### config.mk
export PLATFORM = asap7
export DESIGN_NAME = clock_set_ctrl
export DESIGN_NICKNAME = d
export VERILOG_FILES = /design/src/rtl/clock_pkg.sv /design/src/rtl/btn_debounce.sv /design/src/rtl/clock_set_ctrl.sv
export SDC_FILE = /design/constraint.sdc
export NUM_CORES = 1
export LEC_CHECK = 0
export ABC_AREA = 1
export ABC_CLOCK_PERIOD_IN_PS = 990
export BUFFER_PORTS_ARGS = -buffer_cell BUFx2_ASAP7_75t_R
export CAP_MARGIN = 30
export CORE_ASPECT_RATIO = 0.8
export CORE_MARGIN = 1.2
export CORE_UTILIZATION = 50
export CORNER = WC
export CTS_CLUSTER_SIZE = 14
export DETAILED_ROUTE_END_ITERATION = 10
export PLACE_DENSITY = 0.7
export SLEW_MARGIN = 0
export SYNTH_ARGS = -nofsm -noshare
export SYNTH_HDL_FRONTEND = slang
export SYNTH_SLANG_ARGS = --single-unit
export TNS_END_PERCENT = 5
### constraint.sdc
# times in ps, capacitances in fF
create_clock -name clk -period 990 [get_ports clk]
set_input_delay 148.5 -clock clk [delete_from_list [all_inputs] [get_ports clk]]
set_output_delay 148.5 -clock clk [all_outputs]
set_load 5 [all_outputs]
### src/rtl/clock_pkg.sv
// clock_pkg: shared state encoding, BCD limits and the pair incrementer for the HH:MM:SS clock
package clock_pkg;
  typedef enum logic [1:0] {RUN = 2'd0, SET_H = 2'd1, SET_M = 2'd2, SET_S = 2'd3} state_t;
  localparam int BCD_W = 4;
  localparam int HOURS_MAX = 23;
  localparam int MIN_SEC_MAX = 59;
  // Increment a two-digit BCD pair, wrapping to 00 after max.
  function automatic logic [2*BCD_W-1:0] bcd_inc(input logic [BCD_W-1:0] t, input logic [BCD_W-1:0] o, input int max);
    return (t == BCD_W'(max / 10) && o == BCD_W'(max % 10)) ? '0 :
           (o == BCD_W'(9)) ? {t + BCD_W'(1), BCD_W'(0)} : {t, o + BCD_W'(1)};
  endfunction
endpackage

### src/rtl/btn_debounce.sv
// btn_debounce: 2-FF synchronizer, stable-level debounce and 1-cycle press pulse on the debounced rising edge
module btn_debounce #(
  parameter int DB_CYCLES = 10
) (
  input  logic clk,
  input  logic rst,
  input  logic btn,
  output logic press
);
  localparam int W = $clog2(DB_CYCLES + 1);
  logic s1, s2, db, db_d;
  logic [W-1:0] cnt;
  always_ff @(posedge clk or posedge rst) begin
    if (rst) begin
      s1 <= 1'b0;
      s2 <= 1'b0;
      db <= 1'b0;
      db_d <= 1'b0;
      press <= 1'b0;
      cnt <= '0;
    end else begin
      s1 <= btn;
      s2 <= s1;
      db_d <= db;
      press <= db & ~db_d;
      if (s2 == db) cnt <= '0;
      else if (cnt == W'(DB_CYCLES - 1)) begin
        db <= s2;
        cnt <= '0;
      end else cnt <= cnt + W'(1);
    end
  end
endmodule

### src/rtl/clock_set_ctrl.sv
// clock_set_ctrl: button-driven time setting for the HH:MM:SS clock; edits a shadow copy and loads it back
module clock_set_ctrl
  import clock_pkg::*;
#(
  parameter int INPUT_HZ = 50_000_000,
  parameter int DEBOUNCE_MS = 20,
  parameter int BLINK_HZ = 2
) (
  input  logic       clk,
  input  logic       rst,
  input  logic       btn_mode,
  input  logic       btn_inc,
  input  logic [3:0] cur_h_tens,
  input  logic [3:0] cur_h_ones,
  input  logic [3:0] cur_m_tens,
  input  logic [3:0] cur_m_ones,
  input  logic [3:0] cur_s_tens,
  input  logic [3:0] cur_s_ones,
  output logic [3:0] set_h_tens,
  output logic [3:0] set_h_ones,
  output logic [3:0] set_m_tens,
  output logic [3:0] set_m_ones,
  output logic [3:0] set_s_tens,
  output logic [3:0] set_s_ones,
  output logic       load,
  output logic       set_active,
  output logic [1:0] sel,
  output logic       blink
);
  localparam int DB_CYCLES = INPUT_HZ / 1000 * DEBOUNCE_MS;
  localparam int BL_CYC = INPUT_HZ / (2 * BLINK_HZ);
  localparam int BW = $clog2(BL_CYC + 1);
  state_t state, state_nx;
  logic mode_p, inc_p, inc_ok;
  logic [BW-1:0] bcnt;
  btn_debounce #(.DB_CYCLES(DB_CYCLES)) u_mode (.clk(clk), .rst(rst), .btn(btn_mode), .press(mode_p));
  btn_debounce #(.DB_CYCLES(DB_CYCLES)) u_inc (.clk(clk), .rst(rst), .btn(btn_inc), .press(inc_p));
  // The 2-bit encoding wraps SET_S back to RUN on its own.
  always_comb begin
    state_nx = mode_p ? state_t'(state + 2'd1) : state;
    inc_ok = inc_p & ~mode_p;
  end
  assign sel = state;
  always_ff @(posedge clk or posedge rst) begin
    if (rst) begin
      state <= RUN;
      set_active <= 1'b0;
      load <= 1'b0;
    end else begin
      state <= state_nx;
      set_active <= state_nx != RUN;
      load <= state == SET_S && mode_p;
    end
  end
  always_ff @(posedge clk or posedge rst) begin
    if (rst) begin
      {set_h_tens, set_h_ones, set_m_tens, set_m_ones, set_s_tens, set_s_ones} <= '0;
    end else if (state == RUN && mode_p) begin
      {set_h_tens, set_h_ones, set_m_tens, set_m_ones, set_s_tens, set_s_ones} <=
        {cur_h_tens, cur_h_ones, cur_m_tens, cur_m_ones, cur_s_tens, cur_s_ones};
    end else if (inc_ok) begin
      if (state == SET_H) {set_h_tens, set_h_ones} <= bcd_inc(set_h_tens, set_h_ones, HOURS_MAX);
      if (state == SET_M) {set_m_tens, set_m_ones} <= bcd_inc(set_m_tens, set_m_ones, MIN_SEC_MAX);
      if (state == SET_S) {set_s_tens, set_s_ones} <= bcd_inc(set_s_tens, set_s_ones, MIN_SEC_MAX);
    end
  end
  // Blink phase restarts on every field change and is held off in RUN.
  always_ff @(posedge clk or posedge rst) begin
    if (rst) begin
      bcnt <= '0;
      blink <= 1'b0;
    end else if (state_nx == RUN || state_nx != state) begin
      bcnt <= '0;
      blink <= 1'b0;
    end else if (bcnt == BW'(BL_CYC - 1)) begin
      bcnt <= '0;
      blink <= ~blink;
    end else bcnt <= bcnt + BW'(1);
  end
endmodule

### asap7_excerpts/config.mk
# Some lines of asap7/config.mk
# The design's config.mk overrides what is set with ?=.
export DONT_USE_CELLS          = *x1p*_ASAP7* *xp*_ASAP7*
export DONT_USE_CELLS          += SDF* ICG*
export PLACE_DENSITY ?= 0.60
export MIN_ROUTING_LAYER       ?= M2
export MIN_CLK_ROUTING_LAYER   ?= M4
export MAX_ROUTING_LAYER       ?= M7
### asap7_excerpts/tech.lef
# Some lines of asap7/lef/asap7_tech_1x_201209.lef
LAYER M1
  TYPE ROUTING ;
  DIRECTION VERTICAL ;
  PITCH 0.036 ;
  WIDTH 0.018 ;
END M1
LAYER M2
  TYPE ROUTING ;
  DIRECTION HORIZONTAL ;
  WIDTH 0.018 ;
  PITCH 0.045 0.036 ;
END M2
LAYER M3
  TYPE ROUTING ;
  DIRECTION VERTICAL ;
  PITCH 0.036 ;
  WIDTH 0.018 ;
END M3
LAYER M4
  TYPE ROUTING ;
  DIRECTION HORIZONTAL ;
  PITCH 0.048 ;
  WIDTH 0.024 ;
END M4
LAYER M5
  TYPE ROUTING ;
  DIRECTION VERTICAL ;
  PITCH 0.048 ;
  WIDTH 0.024 ;
END M5
LAYER M6
  TYPE ROUTING ;
  DIRECTION HORIZONTAL ;
  PITCH 0.064 ;
  WIDTH 0.032 ;
END M6
LAYER M7
  TYPE ROUTING ;
  DIRECTION VERTICAL ;
  PITCH 0.064 ;
  WIDTH 0.032 ;
  TYPE ROUTING ;
  DIRECTION VERTICAL ;
END M7
# Some lines of asap7/lef/asap7sc7p5t_28_R_1x_220121a.lef
SITE asap7sc7p5t
  CLASS CORE ;
  SIZE 0.054 BY 0.270 ;
END asap7sc7p5t
### asap7_excerpts/setRC.tcl
# Some lines of asap7/setRC.tcl
# kohm/um and fF/um, for estimates until the routed wires are extracted.
set_layer_rc -layer M2 -resistance 4.62311E-02 -capacitance 1.84542E-01
set_layer_rc -layer M3 -resistance 3.63251E-02 -capacitance 1.53955E-01
set_layer_rc -layer M4 -resistance 2.03083E-02 -capacitance 1.89434E-01
set_layer_rc -layer M5 -resistance 1.93005E-02 -capacitance 1.71593E-01
set_layer_rc -layer M6 -resistance 1.18619E-02 -capacitance 1.76146E-01
set_layer_rc -layer M7 -resistance 1.25311E-02 -capacitance 1.47030E-01
set_wire_rc -signal -resistance 3.23151E-02 -capacitance 1.73323E-01
set_wire_rc -clock -resistance 5.13971E-02 -capacitance 1.44549E-01
### asap7_excerpts/cells.lib
/* Parts of the Liberty data used for synthesis and timing (excerpt, values as in the source).
   Cells: for some kinds of gate, the type with the most total area after synthesis (run 1). Some
   cells of the worst setup path after synthesis (run 1) are included. Delay tables are given for
   some arcs of that path, cut to the rows and columns near its slews and loads. Units and nominal
   conditions, the same in each file, are given once. Everything else is left out. */
/* asap7/lib/NLDM/asap7sc7p5t_AO_RVT_SS_nldm_211120.lib.gz */
library (asap7sc7p5t_AO_RVT_SS_nldm_211120) {
  delay_model : table_lookup;
  capacitive_load_unit (1,ff);
  leakage_power_unit : "1pW";
  time_unit : "1ps";
  voltage_unit : "1V";
  nom_temperature : 100;
  nom_voltage : 0.63;
  operating_conditions (PVT_0P63V_100C) {
    process : 1;
    temperature : 100;
    voltage : 0.63;
  }
  cell (AOI21x1_ASAP7_75t_R) {
    area : 0.11664;
    leakage_power () {
      value : 1808.77;
    }
    pin (Y) {
      direction : output;
      function : "(!A1 * !B) + (!A2 * !B)";
    }
    pin (A1) {
      direction : input;
      capacitance : 1.02945;
      rise_capacitance : 1.02081;
      fall_capacitance : 1.02945;
    }
    pin (A2) {
      direction : input;
      capacitance : 0.885352;
      rise_capacitance : 0.885352;
      fall_capacitance : 0.883103;
    }
    pin (B) {
      direction : input;
      capacitance : 1.06635;
      rise_capacitance : 1.06635;
      fall_capacitance : 1.06424;
    }
  }
}
/* asap7/lib/NLDM/asap7sc7p5t_INVBUF_RVT_SS_nldm_220122.lib.gz */
library (asap7sc7p5t_INVBUF_RVT_SS_nldm_211120) {
  lu_table_template (delay_template_7x7_x1) {
    variable_1 : input_net_transition;
    variable_2 : total_output_net_capacitance;
  }
  cell (BUFx12f_ASAP7_75t_R) {
    area : 0.26244;
    pin (Y) {
      direction : output;
      function : "A";
      timing () {
        related_pin : "A";
        timing_sense : positive_unate;
        timing_type : combinational;
        cell_fall (delay_template_7x7_x1) {
          index_1 ("40, 80");
          index_2 ("5.76, 11.52, 23.04");
          values ( \
            "35.9052, 39.4659, 45.3064", \
            "45.8674, 49.6192, 55.7432" \
          );
        }
      }
    }
    pin (A) {
      direction : input;
      capacitance : 2.17579;
      rise_capacitance : 2.17579;
      fall_capacitance : 2.17482;
    }
  }
  cell (INVx8_ASAP7_75t_R) {
    area : 0.1458;
    pin (Y) {
      direction : output;
      function : "!A";
      timing () {
        related_pin : "A";
        timing_sense : negative_unate;
        timing_type : combinational;
        cell_rise (delay_template_7x7_x1) {
          index_1 ("5, 10, 20");
          index_2 ("5.76, 11.52, 23.04");
          values ( \
            "9.52293, 14.3018, 23.706", \
            "11.2553, 16.0894, 25.5261", \
            "14.7545, 19.7592, 29.1738" \
          );
        }
      }
    }
    pin (A) {
      direction : input;
      capacitance : 4.27389;
      rise_capacitance : 4.27376;
      fall_capacitance : 4.27389;
    }
  }
}
/* asap7/lib/NLDM/asap7sc7p5t_SEQ_RVT_SS_nldm_220123.lib */
library (asap7sc7p5t_SEQ_RVT_SS_nldm_220123) {
  lu_table_template (delay_template_7x7) {
    variable_1 : input_net_transition;
    variable_2 : total_output_net_capacitance;
  }
  cell (DFFASRHQNx1_ASAP7_75t_R) {
    area : 0.37908;
    leakage_power () {
      value : 4004.39;
    }
    pin (QN) {
      direction : output;
      function : "IQN";
      timing () {
        related_pin : "CLK";
        timing_sense : non_unate;
        timing_type : rising_edge;
        cell_fall (delay_template_7x7) {
          index_1 ("5, 10, 20");
          index_2 ("1.44, 2.88");
          values ( \
            "89.6984, 103.894", \
            "91.5516, 105.75", \
            "95.2297, 109.433" \
          );
        }
      }
    }
    pin (CLK) {
      direction : input;
      capacitance : 0.433982;
      rise_capacitance : 0.433982;
      fall_capacitance : 0.433396;
    }
    pin (D) {
      direction : input;
      capacitance : 0.527811;
      rise_capacitance : 0.527811;
      fall_capacitance : 0.521693;
    }
    pin (RESETN) {
      direction : input;
      capacitance : 0.704025;
      rise_capacitance : 0.704025;
      fall_capacitance : 0.701066;
    }
    pin (SETN) {
      direction : input;
      capacitance : 1.02641;
      rise_capacitance : 1.02641;
      fall_capacitance : 1.0259;
    }
    ff (IQN,IQNN) {
      clear : "!SETN";
      clocked_on : "CLK";
      next_state : "!D";
      preset : "!RESETN";
    }
  }
}
/* asap7/lib/NLDM/asap7sc7p5t_SIMPLE_RVT_SS_nldm_211120.lib.gz */
library (asap7sc7p5t_SIMPLE_RVT_SS_nldm_211120) {
  lu_table_template (delay_template_7x7_x1) {
    variable_1 : input_net_transition;
    variable_2 : total_output_net_capacitance;
  }
  cell (NAND2x1_ASAP7_75t_R) {
    area : 0.08748;
    leakage_power () {
      value : 1019.9;
    }
    pin (Y) {
      direction : output;
      function : "(!A) + (!B)";
      timing () {
        related_pin : "B";
        timing_sense : negative_unate;
        timing_type : combinational;
        cell_fall (delay_template_7x7_x1) {
          index_1 ("20, 40, 80");
          index_2 ("0.72, 1.44");
          values ( \
            "13.6523, 17.3212", \
            "17.6222, 22.6604", \
            "22.5577, 29.4689" \
          );
        }
      }
    }
    pin (A) {
      direction : input;
      capacitance : 0.924899;
      rise_capacitance : 0.924899;
      fall_capacitance : 0.89242;
    }
    pin (B) {
      direction : input;
      capacitance : 0.924444;
      rise_capacitance : 0.924352;
      fall_capacitance : 0.924444;
    }
  }
  cell (NOR2x1_ASAP7_75t_R) {
    area : 0.08748;
    leakage_power () {
      value : 1352.53;
    }
    pin (Y) {
      direction : output;
      function : "(!A * !B)";
    }
    pin (A) {
      direction : input;
      capacitance : 0.940205;
      rise_capacitance : 0.913092;
      fall_capacitance : 0.940205;
    }
    pin (B) {
      direction : input;
      capacitance : 0.955654;
      rise_capacitance : 0.955654;
      fall_capacitance : 0.953931;
    }
  }
  cell (NOR2x2_ASAP7_75t_R) {
    area : 0.1458;
    pin (Y) {
      direction : output;
      function : "(!A * !B)";
      timing () {
        related_pin : "B";
        timing_sense : negative_unate;
        timing_type : combinational;
        cell_fall (delay_template_7x7_x1) {
          index_1 ("5, 10, 20");
          index_2 ("2.88, 5.76");
          values ( \
            "13.9895, 21.1008", \
            "15.7406, 22.9417", \
            "19.4243, 26.5561" \
          );
        }
      }
    }
    pin (A) {
      direction : input;
      capacitance : 1.81013;
      rise_capacitance : 1.75854;
      fall_capacitance : 1.81013;
    }
    pin (B) {
      direction : input;
      capacitance : 1.92722;
      rise_capacitance : 1.92722;
      fall_capacitance : 1.9247;
    }
  }
  cell (OR2x2_ASAP7_75t_R) {
    area : 0.08748;
    pin (Y) {
      direction : output;
      function : "(A) + (B)";
      timing () {
        related_pin : "A";
        timing_sense : positive_unate;
        timing_type : combinational;
        cell_rise (delay_template_7x7_x1) {
          index_1 ("40, 80, 160, 320");
          index_2 ("2.88, 5.76, 11.52");
          values ( \
            "44.5833, 54.3322, 73.097", \
            "55.9877, 65.806, 84.5862", \
            "72.3108, 82.182, 100.862", \
            "95.2342, 105.67, 124.515" \
          );
        }
      }
    }
    pin (A) {
      direction : input;
      capacitance : 0.473034;
      rise_capacitance : 0.464643;
      fall_capacitance : 0.473034;
    }
    pin (B) {
      direction : input;
      capacitance : 0.486821;
      rise_capacitance : 0.486821;
      fall_capacitance : 0.485815;
    }
  }
}
== The excerpt's cells in the synthesized netlist (run 1) ==
{| class="wikitable"
|+ Cells by type
! library cell !! number !! area (sq um)
|-
| DFFASRHQNx1 || 103 || 39.045
|-
| NAND2x1 || 106 || 9.273
|-
| NOR2x1 || 89 || 7.786
|-
| AOI21x1 || 39 || 4.549
|-
| OR2x2 || 7 || 0.612
|-
| NOR2x2 || 2 || 0.292
|-
| BUFx12f || 1 || 0.262
|-
| INVx8 || 1 || 0.146
|-
| types not in the excerpt (22) || 342 || 31.755
|-
| total || 690 || 93.720
|}

== Worst setup path after synthesis (run 1), arc by arc ==
Ideal clock, no wire load.

* Path kind: register to register
* Clock arrival at the launching flip-flop: 0.0 ps

{| class="wikitable"
|+ Arcs
! library cell !! pins !! edge in and out !! slew at the input (ps) !! load capacitance (fF) !! cell delay (ps) !! output arrival (ps)
|-
| DFFASRHQNx1 || CLK to QN || rise to fall || 0.0 || 2.17 || 95.1 || 95.1
|-
| BUFx12f || A to Y || fall to fall || 52.6 || 8.08 || 40.5 || 135.6
|-
| INVx8 || A to Y || fall to rise || 16.3 || 7.47 || 14.9 || 150.5
|-
| NOR2x2 || B to Y || rise to fall || 18.3 || 5.07 || 24.2 || 174.8
|-
| NAND2x2 || B to Y || fall to rise || 47.9 || 9.06 || 52.9 || 227.7
|-
| INVx5 || A to Y || rise to fall || 76.2 || 7.26 || 30.4 || 258.1
|-
| NOR2x1 || A to Y || fall to rise || 32.6 || 5.21 || 50.6 || 308.7
|-
| OR2x2 || A to Y || rise to rise || 80.2 || 3.75 || 59.0 || 367.7
|-
| NAND2x1 || B to Y || rise to fall || 34.6 || 1.17 || 19.5 || 387.2
|-
| OAI21x1 || B to Y || fall to rise || 27.3 || 0.53 || 13.8 || 400.9
|}

* Arrival: 400.9 ps
* Data required time: 952.6 ps
* Slack: 551.7 ps

==> results of run 1 <==
## cells by family after synthesis
family / Yosys count / synth area share
and+or+nand+nor: 339 / 0.350
AOI/OAI and AO/OA: 115 / 0.140
buffers and inverters: 113 / 0.0604
DFF: 103 / 0.417
xor gates and xnor gates: 19 / 0.0325
other: 1 / 0.000467
## state kept, by name (all words and copies together) (netlist names), 2 cells and up
| register | count |
|---|---|
| set_m_ones | 4 |
| sel | 2 |
| bcnt | 24 |
| set_m_tens | 4 |
| set_s_ones | 4 |
| set_s_tens | 4 |
| u_mode.cnt | 20 |
| u_inc.cnt | 20 |
| set_h_tens | 4 |
| set_h_ones | 4 |
## layout by cell type (no fill, tap or decap), drive strengths merged
cell type    n
AND3        42
OA21        19
BUF         67
AND2        35
TIEHI      103
AOI21       39
NAND2      109
XNOR2        4
OR2          7
OAI22        1
AOI211       4
AOI22       10
OAI21       23
OR4          2
AND4         8
NAND3       18
CKINVDC      1
OR3          8
XOR2        15
AO21        19
NOR3        19
NOR2        91
INV        107
DFFASRHQN  103
## worst paths after layout
path | start | to | depth (start not counted)
worst max-delay path | sel[0] | set_h_tens[1] | 8
worst min-delay path | btn_mode | u_mode.s1 | 1
worst max register to register | sel[0] | set_h_tens[1] | 8
worst min register to register | u_mode.s1 | u_mode.s2 | 1
max in group asynchronous | rst | bcnt[19] | 3
min in group asynchronous | rst | u_inc.cnt[4] | 2
## where the power goes
| part | internal [uW] | switching, uW |
|---|---|---|
| Clock | 17.3 | 35.1 |
| Combinational | 2.06 | 6.07 |
| Sequential | 60.3 | 0.635 |
| Total | 79.7 | 41.8 |
## layer usage
| metal | track usage | vias up | wire length [um] |
|---|---|---|---|
| M7 | 0 | - | 0 |
| M6 | 0 | 0 | 0 |
| M5 | 0.0176 | 0 | 36 |
| M4 | 0.0223 | 46 | 105 |
| M3 | 0.154 | 259 | 790 |
| M2 | 0.186 | 3413 | 670 |
| M1 | - | 2411 | - |
## stage by stage
step                      setup slack [ps]  cells  total power [uW]  area [um^2]
after floorplan                        358    792              69.8         98.2
after global placement                 477    926              72.1          104
after detailed placement               463    926              72.2          104
after CTS                              456    942               124          106
after global routing                   429    942               127          106
final                                  455    942               123          106
## worst max-delay path, delay by kind of cell, from the launching register on
kind | cells | cell delay, ps
buffers and inverters | 2 | 89
AND/OR/NAND/NOR | 4 | 141
AO/OA/AOI/OAI | 2 | 140
flip-flops | 1 | 155
## final cells by class
type / instances / area (um^2)
clock buffers: 10 / 0.991
clock inverters: 6 / 0.875
fillers: 991 / 75.1
inverters: 102 / 4.69
multi-input cells: 473 / 49.0
flip-flops and latches: 103 / 39.0
well taps: 88 / 2.57
tie cells: 103 / 4.51
repair buffers: 57 / 4.17
==> results.yml, run 1 <==
finish:
  syn2layout_area_growth_pct: 12.9
  drive_above_1_share: 0.191
  antenna_cells: 0
  final_nets: 877
  final_util: 0.585
worst_setup_path:
  critPathLaunchType: "flop"
  crit_slowest_cell: "DFFASRHQNx1"
  cp.arrival_ps: 629
  cp_cell_sequence: "INVx8 > NOR2x2 > NAND2x2 > INVx5 > AOI21x1 > OAI21x1 > NAND2x1 > NAND2x1"
  slowest_delay_ps: 155
  end_kind: "flop"
  worstSetupPathType: "flop to flop"
  critPathMaxFanout: 26
  critPathMostFrequentCell: "NAND2x1"
  reg2reg_slack_ps: 455
  cp_data_required_time_ps: 1084
clocking:
  ctsHoldBuffers: 0
  cts_buffers: 9
  cts_resized: 0
  ctsLongestPathBuffers: 2
  clk_pin_slew_ps: 50
  htree_levels: 3
  cts_tree: "done"
  cts_root_buffer: "BUFx4"
  cts.sinks: 103
  cts_setup_buffers: 0
  clock_latency_ps: 102
yosys:
  yosysTopAreaCell: "DFFASRHQNx1"
  yosys_warnings: 1
  synth.avg_cell_area_um2: 0.136
  ys_seq_area_frac: 0.417
  synth_flop_cell: "DFFASRHQNx1"
  synth_top_area_share: 0.417
  yosysUniqueCellTypes: 30
  synth_top_cells_by_count: "NAND2x1, DFFASRHQNx1, INVx1"
  synthMostInstantiatedCell: "NAND2x1"
  syn-cell-area_um2: 93.7
  ys_async_sr_fraction: 1.00
  synth_seq_cells: 103
  synth.top_cells.by_area: "DFFASRHQNx1, NAND2x1, NOR2x1"
  syn_inst: 690
timing:
  worst_pin_slew_ps: 222
  period_needed_ps: 535
  post-route-period-util: 0.540
  final-hold-violation-count: 0
  setup_viol: 0
  slew_headroom: 0.307
  fin_setup_tns_ps: 0
  fmax_mhz: 1870
  slew_viol_final: 0
  rsz0062_at_grt: "no"
  fin_hold_ws_ps: 38.9
  finClkSkew_ps: 8.35
detailed_routing:
  drtAntennaViolNets: 0
  vias_per_cell: 6.51
  postRouteWirelength_mm: 1.60
  firstDrtPassIters: 3
  wire_per_inst_um: 1.70
  drc: 0
  drtIter0Drc: 127
  vias: 6129
floorplanning:
  initial_core_util: 0.518
  core.rowCount: 44
  die_w_um: 17.7
  core-area_um2: 181
  die_h_um: 14.6
  ios: 57
  dieArea_um2: 259
outcome:
  status: "completed"
pwr:
  p_leak_uw: 1.07
  power_density_mw_per_mm2: 1160
  peakVddDrop_mv: 0.541
placement:
  gp_congestion: 0.567
  dp_hpwl_mm: 1.24
  io_buffers: 56
job:
  cap_viol_max_count: 0
global_routing:
  grt_pass1_wl_mm: 2.70
  grt_max_degree: 65
  grt_use_total: 0.0777
  grt.overflow.total: 0
  grt_pass1_vias: 5775
hold_path:
  holdCritPathClass: "input pin to flop"
Power figures use the tool's default switching activity.
==> run 2, diff against run 1 <==
--- a/config.mk
+++ b/config.mk
@@ -5,8 +5,8 @@
 export SDC_FILE = /design/constraint.sdc
 export NUM_CORES = 1
 export LEC_CHECK = 0
-export ABC_AREA = 1
-export ABC_CLOCK_PERIOD_IN_PS = 990
+export ABC_AREA = 0
+export ABC_CLOCK_PERIOD_IN_PS = 430
 export BUFFER_PORTS_ARGS = -buffer_cell BUFx2_ASAP7_75t_R
 export CAP_MARGIN = 30
 export CORE_ASPECT_RATIO = 0.8
@@ -15,7 +15,7 @@
 export CORNER = WC
 export CTS_CLUSTER_SIZE = 14
 export DETAILED_ROUTE_END_ITERATION = 10
-export PLACE_DENSITY = 0.7
+export PLACE_DENSITY = 0.73
 export SLEW_MARGIN = 0
 export SYNTH_ARGS = -nofsm -noshare
 export SYNTH_HDL_FRONTEND = slang
==> constraint.sdc (replaced) <==
# times in ps, capacitances in fF
create_clock -name clk -period 430 [get_ports clk]
set_input_delay 64.5 -clock clk [delete_from_list [all_inputs] [get_ports clk]]
set_output_delay 64.5 -clock clk [all_outputs]
set_load 5 [all_outputs]
==> results.yml, run 2 <==
worst_setup_path:
  crit_buf_inv: 1
  worstSetupPathType: "flop to flop"
  cp.arrival_ps: 521
  cp_cell_sequence: "OR5x2 > OR4x1 > BUFx3 > OR3x1 > NAND2x1 > AND3x1"
  slowest_delay_ps: 99
  critPathMaxFanout: 7
  end_kind: "flop"
  cp_data_required_time_ps: 502
  crit_slowest_cell: "DFFASRHQNx1"
  crit_family: "simple AND/OR/NAND/NOR gates"
  critPathLaunchType: "flop"
detailed_routing:
  vias: 5747
  drtAntennaViolNets: 0
  vias_per_cell: 6.71
  top_layer_used: "M5"
  postRouteWirelength_mm: 1.46
  drc: 0
  dr_wl_m3_um: 715
  m4RoutedLength_um: 117
  wl_m2_um: 567
  firstDrtPassIters: 4
  wire_per_inst_um: 1.70
  drtIter0Drc: 126
yosys:
  yosysUniqueCellTypes: 35
  yosysTopAreaCell: "DFFASRHQNx1"
  synth_comb_area_leader: "simple AND/OR/NAND/NOR gates"
  synth-xor-area-share: 0.0350
  synthMostInstantiatedCell: "DFFASRHQNx1"
  synth_adder_area_share: 0
  syn-cell-area_um2: 78.4
  yosys_warnings: 1
  synth.top_cells.by_area: "DFFASRHQNx1, AND3x1, NAND2x1"
  synth_seq_cells: 103
  synth_top_area_share: 0.498
  synth_top_cells_by_count: "DFFASRHQNx1, INVx1, AND3x1"
  synth.avg_cell_area_um2: 0.147
  synth_compound_gate_area_share: 0.120
  ys_seq_area_frac: 0.498
  synth_flop_cell: "DFFASRHQNx1"
  yosys.area_share.simple: 0.300
  syn_inst: 532
  ys_async_sr_fraction: 1.00
timing:
  final-hold-violation-count: 0
  slew_headroom: 0.389
  rsz0062_at_grt: "yes"
  setup_ws_ps: -19.0
  post-route-period-util: 1.04
  period_needed_ps: 449
  fmax_mhz: 2230
  worst_pin_slew_ps: 196
  slew_viol_final: 0
  setup_viol: 12
  finClkSkew_ps: 7.55
clocking:
  clock_latency_ps: 99
  cts_tree: "done"
  cts_root_buffer: "BUFx4"
  cts_buffers: 9
  clk_pin_slew_ps: 44
  cts.sinks: 103
  htree_levels: 3
  ctsLongestPathBuffers: 2
finish:
  nFillCells: 821
  largest_reg_flops: 24
  syn2layout_area_growth_pct: 23.2
  final_cell_mix: "BUFx2, DFFASRHQNx1, TIEHIx1"
  final_util: 0.642
  final_common_cell: "BUFx2"
  top_register: "bcnt"
  drive_above_1_share: 0.332
  final_nets: 799
  largestRegisters: "bcnt (24), u_inc.cnt (20), u_mode.cnt (20)"
  antenna_cells: 0
placement:
  io_buffers: 56
  gp_congestion: 0.539
  dp_hpwl_mm: 1.11
global_routing:
  grt_pass1_wl_mm: 2.41
  grt_pass1_vias: 5427
  grt_use_total: 0.0818
  grt_max_degree: 53
  grt.overflow.total: 0
pwr:
  peakVddDrop_mv: 1.68
  p_leak_uw: 1.07
  power_density_mw_per_mm2: 2790
  power.total_uw: 269
outcome:
  violations: "negative setup slack"
  status: "complete, but fails checks"
floorplanning:
  initial_core_util: 0.521
  die_h_um: 13.6
  ios: 57
  core-area_um2: 150
  core.rowCount: 40
  die_w_um: 16.4
  dieArea_um2: 223
job:
  cap_viol_max_count: 0
hold_path:
  holdCritPathClass: "input pin to flop"
## run 2: through the flow
step	TNS, ps	setup WS [ps]	cell area [um^2]	hold WS (ps)	instances
global placement	-81.2	-21.5	93.7	68.0	828
finish	-103	-19.0	96.6	10.9	856
CTS	-127	-22.4	96.4	7.53	856
global route	-256	-33.5	96.6	4.41	856
detailed placement	-144	-28.1	93.7	68.2	828
floorplan	-447	-48.6	82.9	45.6	634
## run 2: worst paths after layout
check                         startpoint              to  slack [ps]  depth (start not counted)
setup / recovery           u_mode.cnt[0]  u_mode.cnt[13]         -19                          6
hold / removal             cur_s_ones[2]   set_s_ones[2]          11                          4
setup reg to reg           u_mode.cnt[0]  u_mode.cnt[13]         -19                          6
hold reg to reg                 u_inc.s1        u_inc.s2          61                          1
max in group asynchronous            rst        u_inc.s1         257                          4
min in group asynchronous            rst  u_mode.cnt[17]          21                          3
## run 2: logic make-up after synthesis
group	after synthesis
buf+inv	71
compound gates	82
xor+xnor	17
flops	103
other cells	1
simple gates	258
## run 2: what timing repair did
action,4_1_cts,5_1_grt
hold endpoints to repair,15,0
pin swaps,7,5
hold buffers,10,0
setup buffers,2,0
gates resized for setup,3,5
setup endpoints to repair,17,22
## run 2: cell type report
| class | instances | area [um^2] | area share |
|---|---|---|---|
| clock inverter | 6 | 0.525 | 0.00543 |
| inverter | 55 | 2.46 | 0.0255 |
| multi-input combinational | 357 | 35.9 | 0.372 |
| clock buffer | 10 | 1.12 | 0.0116 |
| timing repair buffer | 142 | 10.7 | 0.111 |
| tie | 103 | 4.51 | 0.0466 |
| sequential | 103 | 39.0 | 0.404 |
| tap | 80 | 2.33 | 0.0242 |
## run 2: metal layers
layer  global-route usage  up-vias
M7                      0        -
M6                      0        0
M5                 0.0236        0
M4                 0.0222       46
M3                  0.166      282
M2                  0.189     3194
M1                      -     2225
## run 2: worst register-to-register path: stages, from the launching register on
cell,delay [ps]
DFFASRHQNx1,99
OR5x2,91
OR4x1,85
BUFx3,43
OR3x1,50
NAND2x1,19
AND3x1,37
## run 2: where the power goes
part | switching (uW) | leakage [uW] | internal [uW] | total, uW
clock network | 74.0 | 0.0276 | 43.2 | 117
logic | 14.2 | 0.845 | 7.39 | 22.4
registers | 0.742 | 0.198 | 129 | 130
